===== src/rtl/spi_pkg.sv =====
// spi_pkg: shared types and constants for the SPI datapath.
//   state_e      - master FSM states
//   shift_mode_e - shift-register operation select (tx/rx shifters)
//   DEFAULT_WIDTH - default bits per transfer
package spi_pkg;

    localparam int unsigned DEFAULT_WIDTH = 8;

    typedef enum logic [2:0] {
        IDLE = 3'd0,
        LEAD = 3'd1,
        HIGH = 3'd2,
        LOW  = 3'd3,
        DONE = 3'd4
    } state_e;

    typedef enum logic [1:0] {
        HOLD  = 2'd0,
        LEFT  = 2'd1,
        RIGHT = 2'd2,
        PLOAD = 2'd3
    } shift_mode_e;

endpackage


===== src/rtl/spi_clkgen.sv =====
// spi_clkgen: half-period counter for the SPI master.
//   clk, rst_n  - clock, synchronous active-low reset
//   en          - count while high
//   clear       - synchronous restart to zero (wins over en)
//   phase_tick  - one-cycle pulse on the last cycle of every CLK_DIV-cycle phase
module spi_clkgen #(
    parameter int unsigned CLK_DIV = 4
) (
    input  logic clk,
    input  logic rst_n,
    input  logic en,
    input  logic clear,
    output logic phase_tick
);

    localparam int unsigned   CW   = $clog2(CLK_DIV + 1);
    localparam logic [CW-1:0] LAST = CW'(CLK_DIV - 1);

    logic [CW-1:0] count;

    // Counter wraps only at the phase boundary, so phases stay aligned.
    always_ff @(posedge clk) begin
        if (!rst_n || clear) begin
            count <= '0;
        end else if (en) begin
            count <= (count == LAST) ? '0 : count + CW'(1);
        end
    end

    // Combinational so the FSM leaves a phase exactly on its final cycle.
    assign phase_tick = en && (count == LAST);

endmodule


===== src/rtl/spi_master_byte.sv =====
// spi_master_byte: mode-0 (CPOL=0, CPHA=0) SPI master, MSB first.
//   start/tx_data  - transfer request and byte to send (taken in IDLE)
//   busy           - high from the cycle after acceptance through done
//   done/rx_data   - one-cycle completion pulse and received byte
//   sclk/cs_n/mosi - serial outputs; miso - serial input (clk-synchronous)
// Optional: define SPI_MASTER_BURST_EN to accept a new start in the DONE
// cycle and keep cs_n low across back-to-back transfers.
module spi_master_byte
    import spi_pkg::*;
#(
    parameter int unsigned WIDTH   = DEFAULT_WIDTH,
    parameter int unsigned CLK_DIV = 4
) (
    input  logic             clk,
    input  logic             rst_n,
    input  logic             start,
    input  logic [WIDTH-1:0] tx_data,
    output logic             busy,
    output logic             done,
    output logic [WIDTH-1:0] rx_data,
    output logic             sclk,
    output logic             cs_n,
    output logic             mosi,
    input  logic             miso
);

    localparam int unsigned BCW = $clog2(WIDTH + 1);

    state_e           state;
    state_e           next_state;
    logic             accept;
    logic             phase_tick;
    logic             cnt_en;
    logic             cnt_clear;
    logic [BCW-1:0]   bit_cnt;
    logic [WIDTH-1:0] tx_sr;
    logic [WIDTH-1:0] rx_sr;
    logic [WIDTH-1:0] tx_next;
    logic [WIDTH-1:0] rx_next;
    shift_mode_e      tx_mode;
    shift_mode_e      rx_mode;
    logic             busy_d;
    logic             done_d;
    logic             sclk_d;
    logic             cs_n_d;
    logic             mosi_d;

    function automatic logic [WIDTH-1:0] shift_apply(
        input shift_mode_e      mode,
        input logic [WIDTH-1:0] cur,
        input logic [WIDTH-1:0] load,
        input logic             ser_in
    );
        logic [WIDTH-1:0] res;
        case (mode)
            LEFT:    res = {cur[WIDTH-2:0], ser_in};
            RIGHT:   res = {ser_in, cur[WIDTH-1:1]};
            PLOAD:   res = load;
            default: res = cur;
        endcase
        return res;
    endfunction

    // Phase timer runs only inside LEAD/HIGH/LOW and restarts otherwise.
    assign cnt_en    = (state == LEAD) || (state == HIGH) || (state == LOW);
    assign cnt_clear = !cnt_en;

    spi_clkgen #(
        .CLK_DIV(CLK_DIV)
    ) u_clkgen (
        .clk       (clk),
        .rst_n     (rst_n),
        .en        (cnt_en),
        .clear     (cnt_clear),
        .phase_tick(phase_tick)
    );

    // State register.
    always_ff @(posedge clk) begin
        if (!rst_n) begin
            state <= IDLE;
        end else begin
            state <= next_state;
        end
    end

    // Next-state logic.
    always_comb begin
        next_state = state;
        accept     = 1'b0;
        case (state)
            IDLE: begin
                if (start) begin
                    next_state = LEAD;
                    accept     = 1'b1;
                end
            end
            LEAD: begin
                if (phase_tick) next_state = HIGH;
            end
            HIGH: begin
                if (phase_tick) next_state = LOW;
            end
            LOW: begin
                // bit_cnt counts sclk rises, so it equals WIDTH after the last one.
                if (phase_tick) next_state = (bit_cnt == BCW'(WIDTH)) ? DONE : HIGH;
            end
            DONE: begin
`ifdef SPI_MASTER_BURST_EN
                if (start) begin
                    next_state = LEAD;
                    accept     = 1'b1;
                end else begin
                    next_state = IDLE;
                end
`else
                next_state = IDLE;
`endif
            end
            default: next_state = IDLE;
        endcase
    end

    // Shift control: load on accept, shift tx on entry to LOW, capture miso on entry to HIGH.
    always_comb begin
        tx_mode = HOLD;
        rx_mode = HOLD;
        if (accept) begin
            tx_mode = PLOAD;
        end else if ((state == HIGH) && (next_state == LOW)) begin
            tx_mode = LEFT;
        end
        if ((state != HIGH) && (next_state == HIGH)) begin
            rx_mode = LEFT;
        end
    end

    assign tx_next = shift_apply(tx_mode, tx_sr, tx_data, 1'b0);
    assign rx_next = shift_apply(rx_mode, rx_sr, '0, miso);

    // Output decode from the upcoming state; registered below.
    always_comb begin
        busy_d = (next_state != IDLE);
        done_d = (next_state == DONE);
        sclk_d = (next_state == HIGH);
        mosi_d = 1'b0;
        cs_n_d = 1'b1;
        case (next_state)
            LEAD, HIGH, LOW: begin
                cs_n_d = 1'b0;
                mosi_d = tx_next[WIDTH-1];
            end
            DONE: begin
`ifdef SPI_MASTER_BURST_EN
                // Held low so a chained transfer sees no chip-select glitch.
                cs_n_d = 1'b0;
`else
                cs_n_d = 1'b1;
`endif
            end
            default: begin
                cs_n_d = 1'b1;
            end
        endcase
    end

    // Shift registers and bit counter.
    always_ff @(posedge clk) begin
        if (!rst_n) begin
            tx_sr   <= '0;
            rx_sr   <= '0;
            bit_cnt <= '0;
        end else begin
            tx_sr <= tx_next;
            rx_sr <= rx_next;
            if (accept) begin
                bit_cnt <= '0;
            end else if (rx_mode == LEFT) begin
                bit_cnt <= bit_cnt + BCW'(1);
            end
        end
    end

    // Output registers.
    always_ff @(posedge clk) begin
        if (!rst_n) begin
            busy    <= 1'b0;
            done    <= 1'b0;
            sclk    <= 1'b0;
            cs_n    <= 1'b1;
            mosi    <= 1'b0;
            rx_data <= '0;
        end else begin
            busy <= busy_d;
            done <= done_d;
            sclk <= sclk_d;
            cs_n <= cs_n_d;
            mosi <= mosi_d;
            if (done_d) begin
                rx_data <= rx_sr;
            end
        end
    end

endmodule

===== config.mk =====
export PLATFORM = ihp-sg13g2
export DESIGN_NAME = spi_master_byte
export DESIGN_NICKNAME = d
export VERILOG_FILES = /design/src/rtl/spi_pkg.sv /design/src/rtl/spi_clkgen.sv /design/src/rtl/spi_master_byte.sv
export SDC_FILE = /design/constraint.sdc
export NUM_CORES = 1
export LEC_CHECK = 0
export BUFFER_PORTS_ARGS = -buffer_cell sg13g2_buf_2
export CORE_MARGIN = 30
export CORE_UTILIZATION = 55
export DETAILED_ROUTE_END_ITERATION = 10
export PLACE_DENSITY = 0.82
export SLEW_MARGIN = 0
export SYNTH_ARGS = -nofsm -noshare
export SYNTH_HDL_FRONTEND = slang
export SYNTH_SLANG_ARGS = --single-unit

===== constraint.sdc =====
create_clock -name clk -period 1.73 [get_ports clk]
set_clock_uncertainty 0.15 [all_clocks]
set_input_delay 0.173 -clock clk [delete_from_list [all_inputs] [get_ports clk]]
set_output_delay 0.173 -clock clk [all_outputs]
set_load 0.05 [all_outputs]

==> impl_metrics.py, run 1 <==
metrics = {
    "run_status": {
        "status": "completed",
    },
    "worst_setup_path": {
        "timing_worst_setup_path_type": "reg2reg",
        "cp-end-kind": "flop",
        "reg2reg_slack_ns": 0.30,
        "crit_fanout": 8,
        "crit_path_cell_trace": "inv_1 > or2_1 > nand3b_1 > buf_1 > mux2_1",
        "slowest_stage": "dfrbpq_1",
        "startpoint_type": "flop",
        "worstPathRequired_ns": 1.68,
        "worstPathArrival_ns": 1.38,
        "slowest_delay_ns": 0.26,
    },
    "yosys": {
        "synth_compound_area_frac": 0.07528,
        "synth_mux_area_frac": 0.09856,
        "synth.area.top_cells": "dfrbpq_1 59%, mux2_1 9.9%, and2_1 5.8%, a21oi_1 2.9%, a22oi_1 2.4%",
        "yosysTopAreaCell": "dfrbpq_1",
        "yosys.area_share.xor_xnor": 0.01855,
        "synth_top_area_share": 0.5948,
        "mappedNetlistArea_mm2": 0.003130,
        "synthDistinctLibCells": 25,
        "ys_ff_latch": 38,
        "synth-main-ff-cell": "dfrbpq_1",
        "syn_area_per_cell_um2": 19.94,
        "synth_cells": 157,
        "yosys.area_share.simple": 0.1739,
        "synth_comb_area_leader": "simple AND/OR/NAND/NOR gates",
        "ys_seq_area_frac": 0.5948,
        "yosysWarnings": 1,
    },
    "floorplanning": {
        "initial_core_util": 0.5820,
        "die_area_mm2": 0.01834,
        "ios": 25,
        "row_count": 19,
        "taps": 0,
        "die_h_um": 135.4,
        "dieWidth_um": 135.4,
        "coreArea_mm2": 0.005378,
    },
    "sta": {
        "rsz0062_at_grt": "false",
        "relSlewSlack": 0.8668,
        "finalSetupTns_ns": 0,
        "clock.fmax_mhz": 699.6,
        "setup_viol": 0,
        "hold_viol_final": 0,
        "fin_ws_ns": 0.3007,
        "fin_crit_ns": 1.429,
        "maxSlewViolCount": 0,
        "min_period_over_period": 0.8262,
        "drv_fanout": 0,
        "tightest_slew_ns": 0.3340,
        "worst_hold_slack_ns": 0.02319,
    },
    "clocking": {
        "root_buffer": "buf_4",
        "h-tree-depth": 3,
        "cts_inserted_buffers": 9,
        "clk_pin_slew_ns": 0.04,
        "cts_num_sinks": 38,
        "cts_setup_buffers": 0,
        "insertion_delay_ns": 0.22,
        "cts_tree": "done",
        "cts_resized": 0,
        "clk_path_buf_depth": 2,
    },
    "route": {
        "metal4WireLength_um": 135,
        "via_count": 1249,
        "drt-total-wl_mm": 4.993,
        "drt_iter0_markers": 60,
        "drtAntennaViolNets": 0,
        "firstDrtPassIters": 4,
        "drt-metal2-wl_mm": 2.905,
        "viasPerCell": 5.430,
        "wl_per_cell_um": 21.71,
        "wl_metal3_mm": 1.951,
        "drc": 0,
    },
    "layout": {
        "fin_cells": 230,
        "mostFrequentLayoutCells": "38 x dfrbpq_1, 38 x tiehi, 24 x buf_2",
        "drive_gt1_frac": 0.1565,
        "syn2layout_area_growth_pct": 20.06,
        "antenna_cells": 0,
        "num-nets-final": 242,
    },
    "flow_run": {
        "maxCapViolCount": 0,
    },
    "pwr": {
        "p_per_area_mw_per_mm2": 441.8,
        "peakVddDrop_uv": 4396,
        "p_total_mw": 1.660,
        "power.leakage_nw": 120.7,
    },
    "grt": {
        "antenna_found_initial": 0,
        "grt.total_usage": 0.03965,
        "grt_pass1_wl_mm": 7.934,
        "grt_max_degree": 9,
        "grt_overflow": 0,
        "grt_pass1_vias": 1309,
    },
    "placement": {
        "port-buffer-count": 24,
        "gp_congestion": 0.4756,
        "dpl_worst_slack_ns": 0.3384,
        "dp.cells": 218,
        "dpl.hpwl_mm": 3.906,
    },
    "worst_hold_path": {
        "hold_class": "in2reg",
    },
}
## worst max-delay path: cells and delay by family, from the launching register on
kind                   cells  cell delay, ns
multiplexers               1            0.18
buffers and inverters      2            0.35
flip-flops                 1            0.26
AND/OR/NAND/NOR            2            0.37
## metal layers
| layer | GRT usage | vias to the layer above | share of wire |
|---|---|---|---|
| Metal1 | - | 683 | - |
| Metal2 | 0.1060 | 534 | 0.58 |
| Metal3 | 0.05775 | 32 | 0.39 |
| Metal4 | 0.0005071 | 0 | 0.027 |
| Metal5 | 0 | - | 0 |
## cell type report
cell class / count / area, um2
clock buffer: 9 / 130.6
inverter: 6 / 32.66
fill: 248 / 1620
sequential: 38 / 1862
timing repair buffer: 34 / 299.4
multi-input combinational: 103 / 1147
tie: 38 / 275.8
clock inverter: 2 / 10.89
## sequential cells by signal (all words and copies together) (netlist names), 2 cells and up
register	cells
rx_data	8
rx_sr	8
tx_sr	8
bit_cnt	4
u_clkgen.count	3
state	2
## Yosys cell counts, drive strengths merged, types with 3 or more instances
cell type,number
nor4,3
inv,6
nor3,6
xnor2,4
mux2,17
nand3,8
a21oi,10
and2,20
nand3b,3
a22oi,7
o21ai,6
nor2,9
buf,9
dfrbpq,38
nand2,5
## path summary, 6_finish.rpt
path                                                     start                             end  cells after the start
worst max-delay path                       state[0]$_SDFF_PN0_           rx_sr[3]$_SDFFE_PN0P_                      5
worst min-delay path                                tx_data[3]           tx_sr[3]$_SDFFE_PN0P_                      3
worst max register to register             state[0]$_SDFF_PN0_           rx_sr[3]$_SDFFE_PN0P_                      5
worst min register to register  u_clkgen.count[2]$_SDFFE_PP0P_  u_clkgen.count[2]$_SDFFE_PP0P_                      2
## what timing repair did
item,CTS,global route
hold endpoints to repair,1,0
endpoints found under the setup margin,0,0
hold buffers,1,0
## cell families after synthesis
logic type	after synthesis
other	1
buffers and inverters	15
AO/OA/AOI/OAI	24
multiplexers	17
AND/OR/NAND/NOR	58
XOR/XNOR	4
flip-flops	38
## per-stage QoR
stage / cell area (um2) / util
floorplan: 3398 / -
global placement: 3600 / 0.6694
CTS: 3758 / 0.6987
finish: 3758 / 0.6987
detailed placement: 3600 / 0.6694
global route: 3758 / 0.6987
## where the power goes
part           switching (mW)  internal, mW  total (mW)
sequential            0.00636          1.20        1.21
clock                   0.189         0.194       0.383
combinational          0.0434        0.0223      0.0657
Note: power is estimated with default switching activity, not from simulation.
==> run 2: changes to the inputs <==
--- a/config.mk
+++ b/config.mk
@@ -5,11 +5,12 @@
 export SDC_FILE = /design/constraint.sdc
 export NUM_CORES = 1
 export LEC_CHECK = 0
+export ABC_AREA = 1
 export BUFFER_PORTS_ARGS = -buffer_cell sg13g2_buf_2
 export CORE_MARGIN = 30
-export CORE_UTILIZATION = 55
+export CORE_UTILIZATION = 51
 export DETAILED_ROUTE_END_ITERATION = 10
-export PLACE_DENSITY = 0.82
+export PLACE_DENSITY = 0.8
 export SLEW_MARGIN = 0
 export SYNTH_ARGS = -nofsm -noshare
 export SYNTH_HDL_FRONTEND = slang
==> constraint.sdc (replaced) <==
create_clock -name clk -period 1.2 [get_ports clk]
set_clock_uncertainty 0.15 [all_clocks]
set_input_delay 0.12 -clock clk [delete_from_list [all_inputs] [get_ports clk]]
set_output_delay 0.12 -clock clk [all_outputs]
set_load 0.05 [all_outputs]
==> run 2 against run 1 <==
Against the previous run:
- the run now ends with negative setup slack unresolved
- non-clock buffer count grew 26
- maximum frequency grew 17%
- worst setup slack lost 0.32 ns
- die area grew 6.4%
- power grew 52%
- largest power group unchanged
==> impl_metrics.py, run 2 <==
metrics = {
    "route": {
        "drt-metal2-wl_mm": 3.216,
        "drt-total-wl_mm": 5.779,
        "firstDrtPassIters": 4,
        "drtAntennaViolNets": 0,
        "wl_metal3_mm": 2.446,
        "via_count": 1499,
        "metal4WireLength_um": 111,
        "wl_per_cell_um": 19.59,
        "drt_iter0_markers": 70,
        "viasPerCell": 5.081,
        "drc": 0,
    },
    "yosys": {
        "synth_mux_area_frac": 0,
        "synth-main-ff-cell": "dfrbpq_1",
        "yosysWarnings": 1,
        "synth_cells": 188,
        "ys_seq_area_frac": 0.5745,
        "synth_top_area_share": 0.5745,
        "ys_ff_latch": 38,
        "synth_compound_area_frac": 0.09567,
        "yosysMostFrequentCell": "dfrbpq_1",
        "synthDistinctLibCells": 26,
        "synth_comb_area_leader": "simple AND/OR/NAND/NOR gates",
        "synth_commonest_cells": "38 x dfrbpq_1, 29 x nor2_1, 17 x nand3_1",
        "yosysTopAreaCell": "dfrbpq_1",
        "mappedNetlistArea_mm2": 0.003241,
        "yosys.area_share.xor_xnor": 0.008959,
        "yosys.area_share.simple": 0.2621,
        "synth.area.top_cells": "dfrbpq_1 57%, nor2_1 6.5%, nand2_2 5.4%, nand3_1 4.8%, a21oi_1 3.6%",
        "syn_area_per_cell_um2": 17.24,
    },
    "floorplanning": {
        "coreArea_mm2": 0.006287,
        "die_h_um": 139.7,
        "ios": 25,
        "row_count": 21,
        "initial_core_util": 0.5154,
        "dieWidth_um": 139.7,
        "taps": 0,
        "die_area_mm2": 0.01952,
    },
    "sta": {
        "fin_ws_ns": -0.01865,
        "rsz0062_at_grt": "true",
        "finalSetupTns_ns": -0.03620,
        "min_period_over_period": 1.016,
        "setup_viol": 4,
        "relSlewSlack": 0.9347,
        "hold_viol_final": 0,
        "tightest_slew_ns": 0.1636,
        "drv_fanout": 0,
        "maxSlewViolCount": 0,
        "fin_crit_ns": 1.219,
        "clock.fmax_mhz": 820.6,
    },
    "flow_run": {
        "maxCapViolCount": 0,
    },
    "clocking": {
        "root_buffer": "buf_4",
        "cts_inserted_buffers": 9,
        "cts_tree": "done",
        "clk_path_buf_depth": 2,
        "h-tree-depth": 3,
        "insertion_delay_ns": 0.22,
        "cts_num_sinks": 38,
        "clk_pin_slew_ns": 0.04,
    },
    "grt": {
        "antenna_found_initial": 0,
        "grt_pass1_vias": 1522,
        "grt_overflow": 0,
        "grt_max_degree": 9,
        "grt.total_usage": 0.04044,
        "grt_pass1_wl_mm": 8.877,
    },
    "pwr": {
        "peakVddDrop_uv": 4834,
        "p_per_area_mw_per_mm2": 575.5,
        "power.leakage_nw": 150.3,
    },
    "layout": {
        "regArea_mm2": 0.001869,
        "fin_cells": 295,
        "num-nets-final": 302,
        "stdcell_area_mm2": 0.004378,
        "utilization": 0.6964,
        "drive_gt1_frac": 0.3390,
        "multiInputGateArea_mm2": 0.001285,
        "fillers": 272,
        "layout_commonest_cell": "tiehi",
        "largest_registers": "rx_data (8), rx_sr (8), tx_sr (8)",
        "mostFrequentLayoutCells": "38 x tiehi, 34 x dfrbpq_1, 28 x buf_2",
        "antenna_cells": 0,
        "syn2layout_area_growth_pct": 35.11,
    },
    "worst_setup_path": {
        "slowest_delay_ns": 0.20,
        "cp-end-kind": "flop",
        "crit_fanout": 8,
        "timing_worst_setup_path_type": "reg2reg",
        "cp_top_family": "simple AND/OR/NAND/NOR gates",
        "worstPathRequired_ns": 1.14,
        "slowest_stage": "dfrbpq_2",
        "path_common_cell": "inv_4",
        "worstPathArrival_ns": 1.16,
        "startpoint_type": "flop",
        "path_buf_inv": 3,
        "crit_path_cell_trace": "inv_4 > nand3_1 > buf_1 > nor4_2 > nand2_2 > inv_4 > nor2_2 > nor3_2",
    },
    "placement": {
        "dp.cells": 263,
        "dpl_worst_slack_ns": -0.02438,
        "post_dp_cell_area_mm2": 0.003861,
        "port-buffer-count": 24,
        "dpl.hpwl_mm": 4.152,
        "gp_congestion": 0.4936,
    },
    "run_status": {
        "status": "finished with violations",
        "violations": "negative setup slack",
    },
    "worst_hold_path": {
        "hold_class": "reg2reg",
    },
}
run 2: cell type report:
| class | instances | share of cell area |
|---|---|---|
| sequential | 38 | 0.4269 |
| clock inverter | 2 | 0.002487 |
| inverter | 17 | 0.02404 |
| multi-input combinational | 126 | 0.2934 |
| tie | 38 | 0.06299 |
| timing repair buffer | 60 | 0.1521 |
| clock buffer | 14 | 0.03813 |
run 2: cell families after synthesis:
kind of cell | after synthesis
compound gates | 28
flops | 38
other cells | 1
xor+xnor | 2
simple gates | 96
buf+inv | 23
run 2: power by group:
group          total (mW)  internal (mW)  switching [mW]
Combinational       0.158         0.0673          0.0902
Clock               0.611          0.326           0.284
Sequential           1.75           1.74         0.00826
run 2: final timing paths:
path	start	end	slack, ns	cells after the start
setup / recovery	u_clkgen.count[2]$_SDFFE_PP0P_	rx_data[6]$_SDFFE_PN0P_	-0.02	8
hold / removal	rx_data[1]$_SDFFE_PN0P_	rx_data[1]$_SDFFE_PN0P_	0.16	2
setup reg to reg	u_clkgen.count[2]$_SDFFE_PP0P_	rx_data[6]$_SDFFE_PN0P_	-0.02	8
hold reg to reg	rx_data[1]$_SDFFE_PN0P_	rx_data[1]$_SDFFE_PN0P_	0.16	2
run 2: timing repair:
action	in CTS	in global routing
hold buffers	10	0
gates resized for setup	3	30
setup endpoints to repair	12	26
setup buffers	2	4
endpoints found under the hold margin	12	0
pin swaps	3	15
run 2: routing by layer:
layer	global-route usage	part of all wire	up-vias
Metal1	-	-	821
Metal3	0.06216	0.42	21
Metal5	0	0.00069	-
Metal4	0	0.019	2
Metal2	0.1045	0.56	655
run 2: worst register-to-register path, stage by stage (launching register included):
cell and delay [ns]:
dfrbpq_2 0.20, inv_4 0.03, nand3_1 0.10, buf_1 0.10, nor4_2 0.17, nand2_2 0.12
inv_4 0.08, nor2_2 0.05, nor3_2 0.09
run 2: per-stage QoR:
step	total power, mW	hold WS [ns]
finish	2.520	0.1580
detailed placement	1.902	0.1461
CTS	2.534	0.1579
global placement	1.901	0.1359
floorplan	1.855	0.07177
global route	2.600	0.1684
==> run 3: changes to the inputs <==
--- a/config.mk
+++ b/config.mk
@@ -5,12 +5,12 @@
 export SDC_FILE = /design/constraint.sdc
 export NUM_CORES = 1
 export LEC_CHECK = 0
-export ABC_AREA = 1
 export BUFFER_PORTS_ARGS = -buffer_cell sg13g2_buf_2
 export CORE_MARGIN = 30
-export CORE_UTILIZATION = 51
+export CORE_UTILIZATION = 50
 export DETAILED_ROUTE_END_ITERATION = 10
-export PLACE_DENSITY = 0.8
+export PLACE_DENSITY = 0.79
+export SETUP_SLACK_MARGIN = 0.3
 export SLEW_MARGIN = 0
 export SYNTH_ARGS = -nofsm -noshare
 export SYNTH_HDL_FRONTEND = slang
==> run 3 against run 2 <==
Against the previous run:
- the flow now finishes without violations
- flip-flop and latch count is the same
- sequential power barely moved
- die area is 0.84% lower
- register-to-register slack improved by 0.06 ns
- combinational power shrank 21%
- worst hold slack lost 0.14 ns
- count of clock-buffer cells in the layout unchanged
- global-route usage rose by 0.26 points
- critical path type unchanged
==> impl_metrics.py, run 3 (synthesis results as in run 1) <==
metrics = {
    "floorplanning": {
        "die_h_um": 139.1,
        "coreArea_mm2": 0.005951,
        "dieWidth_um": 139.1,
        "taps": 0,
        "initial_core_util": 0.5259,
        "row_count": 20,
        "die_area_mm2": 0.01935,
        "ios": 25,
    },
    "grt": {
        "grt_max_degree": 9,
        "grt.total_usage": 0.04304,
        "grt_pass1_wl_mm": 9.201,
        "grt_pass1_vias": 1432,
        "antenna_found_initial": 0,
        "grt_overflow": 0,
    },
    "route": {
        "drtAntennaViolNets": 0,
        "wl_per_cell_um": 22.54,
        "firstDrtPassIters": 4,
        "metal4WireLength_um": 225,
        "drt-total-wl_mm": 6.042,
        "drc": 0,
        "drt-metal2-wl_mm": 3.560,
        "wl_metal3_mm": 2.256,
        "via_count": 1397,
        "drt_iter0_markers": 55,
        "viasPerCell": 5.213,
    },
    "clocking": {
        "insertion_delay_ns": 0.22,
        "h-tree-depth": 3,
        "root_buffer": "buf_4",
        "clk_pin_slew_ns": 0.04,
        "cts_tree": "done",
        "cts_inserted_buffers": 9,
        "clk_path_buf_depth": 2,
        "cts_num_sinks": 38,
    },
    "pwr": {
        "p_sw_mw": 0.3686,
        "p_per_area_mw_per_mm2": 584.7,
        "peakVddDrop_uv": 6254,
        "clkPwrFrac": 0.246,
        "pwr-share-seq": 0.703,
        "power.internal_mw": 2.117,
        "netSwitchingFraction": 0.1483,
        "pwr-share-comb": 0.050,
        "power.leakage_nw": 134.9,
    },
    "worst_setup_path": {
        "timing_worst_setup_path_type": "reg2reg",
        "crit_fanout": 4,
        "cp-end-kind": "flop",
        "worstPathRequired_ns": 1.15,
        "rr_worst_depth": 6,
        "worstPathArrival_ns": 1.11,
        "startpoint_type": "flop",
    },
    "sta": {
        "rsz0062_at_grt": "true",
        "min_period_over_period": 0.9655,
        "hold_viol_final": 0,
        "fin_crit_ns": 1.159,
        "relSlewSlack": 0.9294,
        "drv_fanout": 0,
        "setup_viol": 0,
        "finalSetupTns_ns": 0,
        "tightest_slew_ns": 0.1769,
        "maxSlewViolCount": 0,
        "clock.fmax_mhz": 863.1,
    },
    "layout": {
        "syn2layout_area_growth_pct": 35.83,
        "mostFrequentLayoutCells": "38 x tiehi, 32 x buf_2, 29 x dfrbpq_1",
        "utilization": 0.7143,
        "largest_registers": "rx_data (8), rx_sr (8), tx_sr (8)",
        "fillers": 256,
        "antenna_cells": 0,
        "num-nets-final": 275,
        "drive_gt1_frac": 0.2537,
        "layout_commonest_cell": "tiehi",
    },
    "placement": {
        "gp_congestion": 0.4764,
        "dpl.hpwl_mm": 4.103,
        "port-buffer-count": 24,
    },
    "flow_run": {
        "maxCapViolCount": 0,
    },
    "worst_hold_path": {
        "hold_class": "in2reg",
        "worstHoldPathCells": 3,
    },
    "run_status": {
        "status": "completed",
    },
}
## run 3: changes by cell type in the layout (fill, tap and decap cells not counted), sizes merged, moves of 10 or more
| cell | before | now |
|---|---|---|
| a21oi | 20 | 10 |
| and2 | 2 | 20 |
| inv | 19 | 8 |
| mux2 | 0 | 17 |
| nand2 | 30 | 5 |
| nor2 | 31 | 9 |
## run 3: critical path, stage by stage (launching register included)
cell      delay [ns]
dfrbpq_2        0.20
nand3b_1        0.10
or2_1           0.15
nand3b_1        0.14
buf_1           0.10
buf_2           0.07
mux2_1          0.14
## run 3: final cells by class
class                   count  area [um2]  share of cell area
clock buffers              14       166.9             0.03927
clock inverters             2       10.89            0.002561
inverters                   6       36.29            0.008536
multi-input cells         103        1201              0.2825
flip-flops and latches     38        1878              0.4417
tie cells                  38       275.8             0.06487
repair buffers             67       682.2              0.1605
## run 3: path summary, 6_finish.rpt
path / start / endpoint / slack [ns]
max: u_clkgen.count[0]$_SDFFE_PP0P_ / bit_cnt[0]$_SDFFE_PP0P_ / 0.04
min: tx_data[7] / mosi$_SDFF_PN0_ / 0.02
max reg2reg: u_clkgen.count[0]$_SDFFE_PP0P_ / bit_cnt[0]$_SDFFE_PP0P_ / 0.04
min reg2reg: u_clkgen.count[0]$_SDFFE_PP0P_ / u_clkgen.count[0]$_SDFFE_PP0P_ / 0.12
## run 3: layer usage
metal,global-route usage,share of wire,vias to the layer above
Metal5,0,0,-
Metal1,-,-,753
Metal4,0.0006972,0.037,0
Metal3,0.06052,0.37,37
Metal2,0.1176,0.59,607
## run 3: through the flow
step | total power, mW | setup WS, ns | hold WS, ns | area, um2 | cells
5_1_grt | 2.558 | -0.02325 | 0.02556 | 4251 | 268
3_3_place_gp | 1.861 | 0.04235 | 0.1119 | 3690 | 225
6_report | 2.485 | 0.04137 | 0.01575 | 4251 | 268
2_1_floorplan | 1.829 | -0.09204 | 0.08040 | 3451 | 194
4_1_cts | 2.490 | 0.07006 | 0.004739 | 4140 | 261
3_5_place_dp | 1.863 | 0.007019 | 0.1140 | 3690 | 225
## run 3: what timing repair did
action	4_1_cts	5_1_grt
hold buffers	9	0
endpoints found under the setup margin	37	38
hold endpoints to repair	12	0
cloned	0	0
pin swaps	11	15
gates resized for setup	14	11
setup buffers	11	7
## run 3: power groups by stage
| stage | logic [mW] | registers [mW] | clock network (mW) |
|---|---|---|---|
| after CTS | 0.115 | 1.75 | 0.628 |
| final | 0.125 | 1.75 | 0.612 |
| after global placement | 0.0943 | 1.77 | 0 |
| after floorplan | 0.0540 | 1.77 | 0 |
| after detailed placement | 0.0957 | 1.77 | 0 |
| after global routing | 0.137 | 1.75 | 0.674 |
